$ cat src/rtl/instr_fetch_stage_pkg.sv
// Shared definitions for the instruction fetch front end: reset vector, PC step,
// queue geometry and FSM state encodings.
package instr_fetch_stage_pkg;

    localparam logic [31:0] RESET_PC_DEF = 32'h0000_0000;
    localparam logic [31:0] PC_INC_DEF   = 32'd4;
    localparam int unsigned QDEPTH_DEF   = 2;
    localparam int unsigned ENTRY_W      = 64;   // {pc, instr}

    typedef enum logic [1:0] {
        ST_IDLE    = 2'd0,
        ST_REQ     = 2'd1,
        ST_DISCARD = 2'd2
    } fetch_state_e;

    function automatic logic [31:0] word_align(input logic [31:0] addr);
        return addr & ~32'h0000_0003;
    endfunction

endpackage

$ cat src/rtl/instr_fetch_stage_queue.sv
// Small synchronous FIFO holding fetched {pc, instr} entries; head is visible
// combinationally so a word pushed at an edge is presented right after it.
module fetch_queue #(
    parameter int unsigned DEPTH = 2,
    parameter int unsigned W     = 64
) (
    input  logic                       clk,
    input  logic                       rst,
    input  logic                       push_i,
    input  logic [W-1:0]               data_i,
    input  logic                       pop_i,
    input  logic                       flush_i,
    output logic                       valid_o,
    output logic [W-1:0]               data_o,
    output logic [$clog2(DEPTH):0]     count_o
);
    localparam int unsigned AW = (DEPTH > 1) ? $clog2(DEPTH) : 1;
    localparam int unsigned CW = $clog2(DEPTH) + 1;
    localparam logic [CW-1:0] DEPTH_C = CW'(DEPTH);
    localparam logic [AW-1:0] LAST_C  = AW'(DEPTH - 1);

    logic [W-1:0]  mem_q [DEPTH];
    logic [AW-1:0] wr_ptr_q;
    logic [AW-1:0] rd_ptr_q;
    logic [CW-1:0] count_q;
    logic          do_push;
    logic          do_pop;

    assign do_pop  = pop_i && (count_q != '0);
    assign do_push = push_i && ((count_q != DEPTH_C) || do_pop);

    always_ff @(posedge clk or posedge rst) begin
        if (rst) begin
            wr_ptr_q <= '0;
            rd_ptr_q <= '0;
            count_q  <= '0;
        end else if (flush_i) begin
            wr_ptr_q <= '0;
            rd_ptr_q <= '0;
            count_q  <= '0;
        end else begin
            if (do_push) wr_ptr_q <= (wr_ptr_q == LAST_C) ? '0 : wr_ptr_q + 1'b1;
            if (do_pop)  rd_ptr_q <= (rd_ptr_q == LAST_C) ? '0 : rd_ptr_q + 1'b1;
            count_q <= count_q + CW'(do_push) - CW'(do_pop);
        end
    end

    // Storage carries no reset; validity is tracked solely by count_q.
    always_ff @(posedge clk) begin
        if (do_push && !flush_i) mem_q[wr_ptr_q] <= data_i;
    end

    assign valid_o = (count_q != '0);
    assign data_o  = mem_q[rd_ptr_q];
    assign count_o = count_q;

endmodule

$ cat src/rtl/instr_fetch_stage.sv
// Fetch front end: owns the fetch PC, runs the single-outstanding imem request
// FSM and feeds decode from a small queue, flushing on datapath redirects.
module instr_fetch_stage
    import instr_fetch_stage_pkg::*;
#(
    parameter logic [31:0] RESET_PC = RESET_PC_DEF,
    parameter logic [31:0] PC_INC   = PC_INC_DEF,
    parameter int unsigned QDEPTH   = QDEPTH_DEF
) (
    input  logic        clk,
    input  logic        rst,
    output logic        imem_req,
    output logic [31:0] imem_addr,
    input  logic        imem_ack,
    input  logic [31:0] imem_rdata,
    input  logic        redirect,
    input  logic [31:0] redirect_pc,
    output logic        instr_valid,
    output logic [31:0] instr,
    output logic [31:0] instr_pc,
    output logic [31:0] instr_pc4,
    input  logic        instr_ready
);
    localparam int unsigned CW = $clog2(QDEPTH) + 1;
    localparam logic [CW-1:0] QDEPTH_C = CW'(QDEPTH);

    fetch_state_e state_q, state_d;
    logic [31:0]  fetch_pc_q, fetch_pc_d;
    logic [31:0]  addr_q, addr_d;

    logic               q_push, q_pop, q_valid;
    logic [ENTRY_W-1:0] q_head;
    logic [CW-1:0]      q_count;
    logic [CW-1:0]      occ_after;
    logic [31:0]        target_pc;
    logic [31:0]        next_pc;

    assign q_pop     = q_valid && instr_ready;
    assign target_pc = word_align(redirect_pc);
    assign next_pc   = fetch_pc_q + PC_INC;
    assign occ_after = q_count + CW'(1'b1) - CW'(q_pop);

    always_comb begin
        state_d    = state_q;
        fetch_pc_d = fetch_pc_q;
        addr_d     = addr_q;
        q_push     = 1'b0;
        case (state_q)
            ST_IDLE: begin
                if (redirect) begin
                    fetch_pc_d = target_pc;
                end else if (q_count < QDEPTH_C) begin
                    state_d = ST_REQ;
                    addr_d  = fetch_pc_q;
                end
            end
            ST_REQ: begin
                if (redirect) begin
                    fetch_pc_d = target_pc;
                    state_d    = imem_ack ? ST_IDLE : ST_DISCARD;
                end else if (imem_ack) begin
                    q_push     = 1'b1;
                    fetch_pc_d = next_pc;
                    // Chain straight into the next request while room remains.
                    if (occ_after < QDEPTH_C) begin
                        state_d = ST_REQ;
                        addr_d  = next_pc;
                    end else begin
                        state_d = ST_IDLE;
                    end
                end
            end
            ST_DISCARD: begin
                if (redirect) fetch_pc_d = target_pc;
                if (imem_ack) state_d = ST_IDLE;
            end
            default: state_d = ST_IDLE;
        endcase
    end

    always_ff @(posedge clk or posedge rst) begin
        if (rst) begin
            state_q    <= ST_IDLE;
            fetch_pc_q <= RESET_PC;
            addr_q     <= RESET_PC;
        end else begin
            state_q    <= state_d;
            fetch_pc_q <= fetch_pc_d;
            addr_q     <= addr_d;
        end
    end

    fetch_queue #(
        .DEPTH (QDEPTH),
        .W     (ENTRY_W)
    ) u_queue (
        .clk     (clk),
        .rst     (rst),
        .push_i  (q_push),
        .data_i  ({fetch_pc_q, imem_rdata}),
        .pop_i   (q_pop),
        .flush_i (redirect),
        .valid_o (q_valid),
        .data_o  (q_head),
        .count_o (q_count)
    );

    assign imem_req    = (state_q != ST_IDLE);
    assign imem_addr   = addr_q;
    assign instr_valid = q_valid;
    assign instr       = q_valid ? q_head[31:0]  : '0;
    assign instr_pc    = q_valid ? q_head[63:32] : '0;
    assign instr_pc4   = q_valid ? (q_head[63:32] + PC_INC) : '0;

endmodule

$ cat config.mk
export PLATFORM = ihp-sg13g2
export DESIGN_NAME = instr_fetch_stage
export DESIGN_NICKNAME = d
export VERILOG_FILES = /design/src/rtl/instr_fetch_stage_pkg.sv /design/src/rtl/instr_fetch_stage_queue.sv /design/src/rtl/instr_fetch_stage.sv
export SDC_FILE = /design/constraint.sdc
export NUM_CORES = 1
export LEC_CHECK = 0
export BUFFER_PORTS_ARGS = -buffer_cell sg13g2_buf_2
export CORE_MARGIN = 20
export CORE_UTILIZATION = 57
export DETAILED_ROUTE_END_ITERATION = 12
export PLACE_DENSITY_LB_ADDON = 0.15
export SKIP_CTS_REPAIR_TIMING = 1
export SYNTH_ARGS = -nofsm -noshare
export SYNTH_HDL_FRONTEND = slang
export SYNTH_SLANG_ARGS = --single-unit
export TNS_END_PERCENT = 10
$ cat constraint.sdc
create_clock -name clk -period 2.05 [get_ports clk]
set_input_delay 0.205 -clock clk [delete_from_list [all_inputs] [get_ports clk]]
set_output_delay 0.205 -clock clk [all_outputs]
set_load 0.03 [all_outputs]
==> out/results.tsv, run 1 <==
metric	value	unit
status	finished with violations	
failing checks	max-fanout violations, negative setup slack	
fin crit period	2080	ps
hold_ws	4.32	ps
WP data arrival	1870	ps
Rows	48	
Boundary Pins	199	
first-pass GRT wire length	62300	um
Area Growth Syn to Fin	23.0	%
Slew headroom	84.3	%
CTS tree	built	
core region area	33400	um^2
Pint	9790	uW
placed inst area	21600	um^2
sw frac	22.8	%
hold_sp	redirect_pc[2]	
WP depth	10	
Via density	5.83	
Final Hold Viols	0	
Flop pwr share	54.5	%
wl on Metal2	21800	um
period utilization	101	%
WHS Path Cells	3	
Metal4 WL	1470	um
combinational power share	18.1	%
Synth area leaders	dfrbpq_1, mux2_1, nand2_1	
final worst slack	-29.9	ps
maximum vdd drop	0.0118	V
Detail Route Antenna Nets	0	
Vias	8913	
share of layout cells above drive strength 1	19.0	%
Final #Nets	1597	
Max H-tree Level	5	
worst hold path endpoint	fetch_pc_q[2]$_DFFE_PP0P_	
Max Root-Sink Buffers	3	
syn avg cell area	17.6	um^2
Initial DRC Count	478	
effective utilization at floorplan	58.0	%
Cell Pwr Density	531	nW/um^2
Top FF cell, synth	dfrbpq_1	
PortBufs	190	
GP Congestion	0.545	
Setup crit end kind	primary output	
Worst-Margin Slew	394	ps
Max Clock Skew	20.3	ps
post-synth top area share	47.9	%
Slew Limit Fails	0	
setup TNS	-33.3	ps
total global-route track usage	10.6	%
worst hold path type	in2reg	
Synth area leader	dfrbpq_1	
WL/cell	27.4	um
post-DP HPWL	32000	um
Setup-failing EPs final	2	
reg-to-reg critical path startpoint	state_q[1]$_DFFE_PP0P_	
Tapcell Cnt	0	
number of max-cap violations	0	
mapped cell area	19400	um^2
largest net degree at the start of global routing	17	
sequential fraction of the synthesis area	47.9	%
yosys warns	1	
r2r setup slk	270	ps
clock slew at reported path FFs	30	ps
initial antenna violation count	0	
Clock Power Share	27.5	%
length of the first detailed-routing pass in iterations	4	
CP dominant cell by count	buf_16	
Die Ht	225	um
# DRC	0	
Max Freq	481	MHz
pins over their fanout limit	1	
GR Overflow Total	0	
slowest cell on the critical path	and4_2	
Cells after Synth	1100	
CP max FO	8	
count leader, synth	dfrbpq_1	
Setup crit start kind	flop	
Worst path max stage delay	270	ps
CTS Buf Count	49	
R2R Path End	u_queue.mem_q[0][10]$_DFFE_PP_	
clk sink count	190	
Metal3 wire len	18600	um
Req. time, crit path	1850	ps
worst reg2reg path depth	8	
Clock Tree Root	buf_8	
crit path cell chain	buf_8 -> buf_16 -> buf_16 -> nand3b_1 -> a22oi_1 -> and4_2 -> nand4_1 -> xnor2_1 -> nor2_1 -> buf_2	
Sw Pwr	2900	uW
Die Area	50400	um^2
FF+latch count, synth	190	
Unique masters post-synth	38	
vias in the first global route	8898	
Leak Pwr	0.766	uW
Diodes inserted	0	
drt total wl	41900	um
die width	225	um
CP Buf/Inv Count	4	
synth cell count leaders	dfrbpq_1, nand2_1, mux2_1, a21oi_1, o21ai_1	
RSZ-0062 raised after global routing	true	
delay-heaviest family, CP	simple AND/OR/NAND/NOR gates	
cell area after layout	23900	um^2
Clk Latency, worst-skew pair	390	ps
WS Path Type	reg2out	
-- stage by stage --
stage	power [uW]	utilization (%)	cells	setup WS, ps
global route	13200	71.4	1528	-124
detailed placement	9150	64.6	1432	169
floorplan	8490	-	1228	483
global placement	9080	64.6	1432	198
finish	12700	71.4	1528	-29.9
CTS	12700	69.1	1483	-252
-- worst min-delay path, stage by stage --
cell     delay [ps]
buf_2            60
nand3_1          30
nand2_1          40
-- layout by cell type, fill, tap and decap left out, drive strengths merged --
cell type / count
dfrbpq: 190
and4: 8
a221oi: 1
tielo: 6
nand3b: 4
mux2: 140
inv: 22
xor2: 20
a21oi: 85
nor2b: 5
nand2: 146
a21o: 12
xnor2: 32
a22oi: 14
nand3: 40
nor4: 6
nor3: 24
nor2: 56
dlygate4sd3: 29
or2: 2
and3: 17
buf: 387
nand4: 25
tiehi: 124
o21ai: 85
or4: 1
nand2b: 13
and2: 34
-- sequential cells by signal, summed over array words and instances, names as in the netlist --
name	flops
fetch_pc_q	30
state_q	2
u_queue.wr_ptr_q	1
u_queue.rd_ptr_q	1
imem_addr	30
u_queue.mem_q	124
u_queue.count_o	2
-- cell families after synthesis --
logic type / after synthesis / synth area share (%)
AOI/OAI and AO/OA: 197 / 9.59
buffers and inverters: 138 / 8.27
xor gates and xnor gates: 52 / 3.89
DFF: 190 / 47.9
muxes: 140 / 13.1
other: 2 / 0.0748
and+or+nand+nor: 381 / 17.1
-- power by group through the flow --
stage / Clock [uW] / Sequential (uW) / Combinational [uW]
2_1_floorplan: 0 / 6860 / 1640
3_3_place_gp: 0 / 6920 / 2160
3_5_place_dp: 0 / 6950 / 2200
4_1_cts: 3520 / 6920 / 2220
5_1_grt: 3680 / 7010 / 2500
6_report: 3480 / 6920 / 2290
-- final cells by class --
| cell class | count | area [um^2] |
|---|---|---|
| flip-flops and latches | 190 | 9320 |
| tie cells | 130 | 943 |
| clock buffers | 49 | 1500 |
| clock inverters | 2 | 10.9 |
| fillers | 1526 | 9560 |
| inverters | 20 | 109 |
| multi-input cells | 770 | 8510 |
| repair buffers | 367 | 3490 |
-- per-layer routing --
metal / GRT usage (%) / up-vias / share of wire, %
Metal1: - / 4640 / -
Metal2: 26.1 / 4025 / 52
Metal3: 17.0 / 246 / 44
Metal4: 0.234 / 2 / 3.5
Metal5: 0 / - / 0.0048
-- worst max path at each step --
stage	from	end	slack (ps)
floorplan	rst	fetch_pc_q[10]$_DFFE_PP0P_	480
global placement	u_queue.rd_ptr_q$_DFFE_PP0P_	instr_pc4[28]	200
detailed placement	u_queue.rd_ptr_q$_DFFE_PP0P_	instr_pc4[30]	170
CTS	u_queue.rd_ptr_q$_DFFE_PP0P_	instr_pc4[31]	-250
global route	u_queue.rd_ptr_q$_DFFE_PP0P_	instr_pc4[26]	-120
finish	u_queue.rd_ptr_q$_DFFE_PP0P_	instr_pc4[30]	-30
(Power assumes the default switching activity.)
==> run 2: changes to the inputs <==
- ABC_AREA: default -> 1
- CORE_UTILIZATION: 57 -> 56
==> out/results.tsv, run 2 <==
metric	value	unit	change
drt total wl	38100	um	-8.9%
Die Area	48100	um^2	-4.5%
FF+latch count, synth	190		unchanged
Req. time, crit path	1850	ps	about the same
WP data arrival	2610	ps	+740 ps
Unique masters post-synth	25		-34%
PortBufs	190		unchanged
placed cells	1708		+19%
failing checks	max-fanout violations, negative setup slack		
# DRC	0		unchanged
total global-route track usage	10.5	%	-0.13 points
Slew headroom	86.4	%	+2.1 points
GP Congestion	0.554		+1.8%
worst reg2reg path depth	17		+9
max reg flops	124		unchanged
Final Hold Viols	0		unchanged
reg-to-reg critical path startpoint	fetch_pc_q[5]$_DFFE_PP0P_		
Synth area leaders	dfrbpq_1, o21ai_1, nand2_1		
Max Freq	356	MHz	-26%
Max H-tree Level	5		unchanged
Critical path origin	u_queue.rd_ptr_q$_DFFE_PP0P_		
fin crit period	2810	ps	+732 ps
Initial DRC Count	346		-28%
Diodes inserted	0		unchanged
total power	15800	uW	+24%
area of the multi-input gates	6990	um^2	-18%
pins over their fanout limit	1		unchanged
clock slew at reported path FFs	30	ps	about the same
Boundary Pins	199		unchanged
Setup crit end kind	primary output		
WHS Path Cells	3		unchanged
number of max-cap violations	0		unchanged
CP max FO	8		unchanged
count leader, synth	o21ai_1		
Area Growth Syn to Fin	28.7	%	
cell area after layout	23200	um^2	-2.8%
Layout fillers	1474		-3.4%
Metal3 wire len	17200	um	-7.7%
r2r setup slk	-160	ps	-430 ps
vias in the first global route	9599		+7.9%
largest net degree at the start of global routing	17		unchanged
Reg with most FFs	u_queue.mem_q		
initial antenna violation count	0		unchanged
Core Util, Final	74.5	%	+3.1 points
synth cell count leaders	o21ai_1, nand2_1, dfrbpq_1, inv_1, a21oi_1		
sequential cell area	9310	um^2	about the same
first-pass GRT wire length	59900	um	-3.9%
Finished Layout Cells	1765		+16%
Max Root-Sink Buffers	3		unchanged
Setup crit start kind	flop		
die width	219	um	-2.3%
yosys warns	1		unchanged
CTS tree	built		
RSZ-0062 raised after global routing	true		
Slew Limit Fails	0		unchanged
Via density	5.34		-8.5%
period utilization	137	%	+36 points
Metal4 WL	1150	um	-22%
commonest cells after routing, fill and taps aside	o21ai_1, nand2_1, buf_2		
share of layout cells above drive strength 1	16.4	%	-2.6 points
maximum vdd drop	0.0112	V	-4.9%
GR Overflow Total	0		unchanged
end of the critical path	instr_pc4[28]		
post-synth top area share	51.6	%	+3.7 points
core region area	31100	um^2	-6.9%
effective utilization at floorplan	57.9	%	-0.14 points
length of the first detailed-routing pass in iterations	4		unchanged
Cell Pwr Density	679	nW/um^2	+28%
Final #Nets	1834		+15%
Leak Pwr	0.637	uW	-17%
wl on Metal2	19800	um	-9.0%
Top FF cell, synth	dfrbpq_1		
Detail Route Antenna Nets	0		unchanged
WS Path Type	reg2out		
WL/cell	21.6	um	-21%
setup TNS	-10780	ps	-10750 ps
Vias	9418		+5.7%
final worst slack	-762	ps	-732 ps
CTS Buf Count	49		unchanged
mapped cell area	18000	um^2	-7.1%
Cells after Synth	1266		+15%
sequential fraction of the synthesis area	51.6	%	+3.7 points
R2R Path End	imem_addr[28]$_DFFE_PP0P_		
Rows	46		-4.2%
Max Clock Skew	7.60	ps	-12.7 ps
Clk Latency, worst-skew pair	370	ps	-20 ps
post-DP HPWL	30500	um	-5.0%
syn avg cell area	14.2	um^2	-19%
most common cell after layout, fill and taps aside	o21ai_1		
clk sink count	190		unchanged
Setup-failing EPs final	32		+30
Synth area leader	dfrbpq_1		
status	finished with violations		
Tapcell Cnt	0		unchanged
worst hold path type	in2reg		
Worst-Margin Slew	341	ps	-53.2 ps
Die Ht	219	um	-2.3%
placed inst area	21500	um^2	-0.22%
Clock Tree Root	buf_8		
## run 2: cell types whose count changed in the layout (fill, tap and decap cells not counted), moves of 15 or more
cell,change
dlygate4sd3_1,-28
o21ai_1,+165
nand3_1,-20
inv_1,+168
buf_1,+71
a21oi_1,+34
and2_1,-21
nor2_1,+15
and3_1,-17
mux2_1,-137
nand2_1,+70
nand4_1,-15
xor2_1,-20
## run 2: area by class of cell
| class | count | share of cell area, % |
|---|---|---|
| Timing Repair Buffer | 407 | 14.6 |
| Clock inverter | 2 | 0.0469 |
| Clock buffer | 49 | 6.48 |
| Multi-Input combinational cell | 796 | 30.1 |
| Tie cell | 130 | 4.07 |
| Inverter | 191 | 4.50 |
| Sequential cell | 190 | 40.1 |
## run 2: worst max-delay path: stages, from the launching register on
cell      delay (ps)
dfrbpq_2         220
o21ai_1          160
nand2_2           90
nor3_2           100
nand4_1          170
nor3_2           150
nand4_1          130
buf_2            110
nor3_2            90
nand4_1          160
nor3_2           110
nand3_1          120
buf_2            100
nor3_2            90
buf_8            120
inv_2             30
o21ai_1          110
nand2_2           60
buf_4            100
## run 2: worst min-delay path by stage
stage                                   startpoint                              to  slack, ps
CTS                                       imem_ack          state_q[1]$_DFFE_PP0P_        -40
floorplan                                 imem_ack          state_q[1]$_DFFE_PP0P_        260
global placement    u_queue.mem_q[0][54]$_DFFE_PP_  u_queue.mem_q[0][54]$_DFFE_PP_        280
global route                        imem_rdata[30]  u_queue.mem_q[1][30]$_DFFE_PP_          2
detailed placement        imem_addr[7]$_DFFE_PP0P_        imem_addr[7]$_DFFE_PP0P_        280
finish                              redirect_pc[2]       fetch_pc_q[2]$_DFFE_PP0P_         20
## run 2: logic make-up after synthesis
family	after synthesis	synth area share, %
DFF	190	51.6
other	2	0.0805
xor gates and xnor gates	19	1.53
buffers and inverters	278	9.81
AOI/OAI and AO/OA	389	19.8
and+or+nand+nor	388	17.1
## run 2: report_power, final
group | total [uW] | switching [uW] | internal (uW)
sequential | 7780 | 552 | 7230
combinational | 4550 | 2980 | 1570
clock | 3440 | 1120 | 2320
total | 15800 | 4650 | 11100
## run 2: through the flow
stage,setup WS (ps),hold slack [ps]
2_1_floorplan,-545,261
4_1_cts,-826,-37.8
3_5_place_dp,-421,280
3_3_place_gp,-353,275
5_1_grt,-1010,2.08
6_report,-762,16.3
## run 2: routing by layer
| metal | share of wire, % | global-route usage (%) | vias to the layer above |
|---|---|---|---|
| Metal1 | - | - | 5094 |
| Metal2 | 52 | 25.6 | 4156 |
| Metal3 | 45 | 16.9 | 168 |
| Metal4 | 3.0 | 0.367 | 0 |
| Metal5 | 0 | 0 | - |
==> run 3: changes to the inputs <==
- BUFFER_PORTS_ARGS: -buffer_cell sg13g2_buf_2 -> -buffer_cell sg13g2_buf_1
- clock period: 2.05 -> 3.05 ns (I/O delays scaled with it)
==> out/results.tsv, run 3 (same netlist as run 2, synthesis figures left out) <==
metric	value	unit	change
Initial DRC Count	336		-2.9%
GR Overflow Total	0		unchanged
Clock Tree Root	buf_8		
GP Congestion	0.562		+1.4%
Max H-tree Level	5		unchanged
Vias	9100		-3.4%
share of layout cells above drive strength 1	4.89	%	-11 points
WL/cell	22.0	um	+1.9%
clk sink count	190		unchanged
Req. time, crit path	2740	ps	+890 ps
total power	10400	uW	-34%
Final #Nets	1765		-3.8%
CP max FO	8		unchanged
combinational power share	27.1	%	-1.8 points
Clock Power Share	22.3	%	+0.5 points
WP data arrival	2870	ps	+260 ps
Cell Pwr Density	464	nW/um^2	-32%
Area Growth Syn to Fin	23.7	%	
CTS Buf Count	49		unchanged
# DRC	0		unchanged
Core Util, Final	71.7	%	-2.9 points
Rows	46		unchanged
cell area after layout	22300	um^2	-3.9%
worst hold path type	in2reg		
Setup-failing EPs final	6		-81%
r2r setup slk	300	ps	+460 ps
Finished Layout Cells	1696		-3.9%
Detail Route Antenna Nets	0		unchanged
Critical path origin	u_queue.rd_ptr_q$_DFFE_PP0P_		
Leak Pwr	0.679	uW	+6.7%
total global-route track usage	10.3	%	-0.19 points
Reg with most FFs	u_queue.mem_q		
RSZ-0062 raised after global routing	true		
vias in the first global route	9132		-4.9%
Die Area	48100	um^2	unchanged
Max Clock Skew	7.62	ps	+0.0165 ps
worst reg2reg path depth	16		-1
R2R Path End	fetch_pc_q[30]$_DFFE_PP0P_		
Setup crit end kind	primary output		
pre-CTS setup slack	-23.9	ps	+397 ps
status	finished with violations		
Max Freq	315	MHz	
Worst-Margin Slew	398	ps	+57.3 ps
core region area	31100	um^2	unchanged
initial antenna violation count	0		unchanged
Die Ht	219	um	unchanged
CTS tree	built		
drt total wl	37400	um	-2.1%
placed inst area	20600	um^2	-4.5%
commonest cells after routing, fill and taps aside	buf_1, o21ai_1, nand2_1		
Diodes inserted	0		unchanged
placed cells	1630		-4.6%
Max Root-Sink Buffers	3		unchanged
number of max-cap violations	0		unchanged
Slew headroom	84.1	%	-2.3 points
effective utilization at floorplan	57.9	%	unchanged
period utilization	104	%	
Pint	7290	uW	-34%
end of the critical path	instr_pc4[28]		
Slew Limit Fails	0		unchanged
sw frac	29.6	%	+0.11 points
Tapcell Cnt	0		unchanged
clock slew at reported path FFs	30	ps	about the same
reg-to-reg critical path startpoint	fetch_pc_q[4]$_DFFE_PP0P_		
Sw Pwr	3060	uW	-34%
largest net degree at the start of global routing	17		unchanged
pins over their fanout limit	1		unchanged
PortBufs	190		unchanged
length of the first detailed-routing pass in iterations	4		unchanged
Via density	5.37		+0.55%
most common cell after layout, fill and taps aside	buf_1		
Setup crit start kind	flop		
WS Path Type	reg2out		
final worst slack	-122	ps	+641 ps
maximum vdd drop	0.0133	V	+19%
die width	219	um	unchanged
Flop pwr share	50.6	%	+1.2 points
first-pass GRT wire length	58700	um	-2.0%
Final Hold Viols	0		unchanged
post-DP HPWL	29600	um	-2.9%
failing checks	max-fanout violations, negative setup slack		
fin crit period	3170	ps	
max reg flops	124		unchanged
Boundary Pins	199		unchanged
Clk Latency, worst-skew pair	370	ps	about the same
-- run 3: metal layers --
metal	routed length, um	track usage [%]
Metal5	0	0
Metal4	757	0.331
Metal3	17000	16.6
Metal2	19600	25.1
-- run 3: worst max-delay path, cell delays in order, from the launching register on --
cell and delay [ps]:
dfrbpq_2 220, inv_2 60, buf_1 120, o21ai_1 130
nor3_2 120, nand4_1 170, nor3_2 200, nand4_1 150
buf_2 120, nor3_2 120, nand4_1 200, nor3_2 150
nand3_1 130, buf_4 110, nor3_2 110, buf_8 110
inv_2 30, o21ai_1 80, nand2_1 70, buf_4 100
-- run 3: stage by stage --
step	hold WS (ps)	setup TNS, ps
floorplan	266	0
global placement	275	0
detailed placement	281	-49.3
CTS	85.6	-3400
global route	83.8	-3010
finish	94.0	-560
-- run 3: power by group through the flow --
stage | logic (uW) | registers, uW | clock network, uW
2_1_floorplan | 1820 | 5340 | 0
3_3_place_gp | 2700 | 5230 | 0
3_5_place_dp | 2750 | 5260 | 0
4_1_cts | 2790 | 5240 | 2330
5_1_grt | 3160 | 5320 | 2440
6_report | 2800 | 5240 | 2310
-- run 3: worst min-delay path by stage --
| stage | from | endpoint | slack, ps | cells after the start |
|---|---|---|---|---|
| after floorplan | u_queue.mem_q[0][36]$_DFFE_PP_ | u_queue.mem_q[0][36]$_DFFE_PP_ | 270 | 2 |
| after global placement | u_queue.mem_q[0][60]$_DFFE_PP_ | u_queue.mem_q[0][60]$_DFFE_PP_ | 270 | 2 |
| after detailed placement | u_queue.mem_q[1][24]$_DFFE_PP_ | u_queue.mem_q[1][24]$_DFFE_PP_ | 280 | 2 |
| after CTS | imem_ack | state_q[1]$_DFFE_PP0P_ | 90 | 2 |
| after global routing | imem_ack | state_q[1]$_DFFE_PP0P_ | 80 | 2 |
| final | imem_ack | state_q[1]$_DFFE_PP0P_ | 90 | 2 |
-- run 3: layout make-up --
cell class / instances / area (um^2)
Tie cell: 130 / 943
Clock buffer: 49 / 1500
Multi-Input combinational cell: 796 / 6960
Sequential cell: 190 / 9310
Timing Repair Buffer: 338 / 2530
Fill cell: 1489 / 8830
Inverter: 191 / 1040
Clock inverter: 2 / 10.9
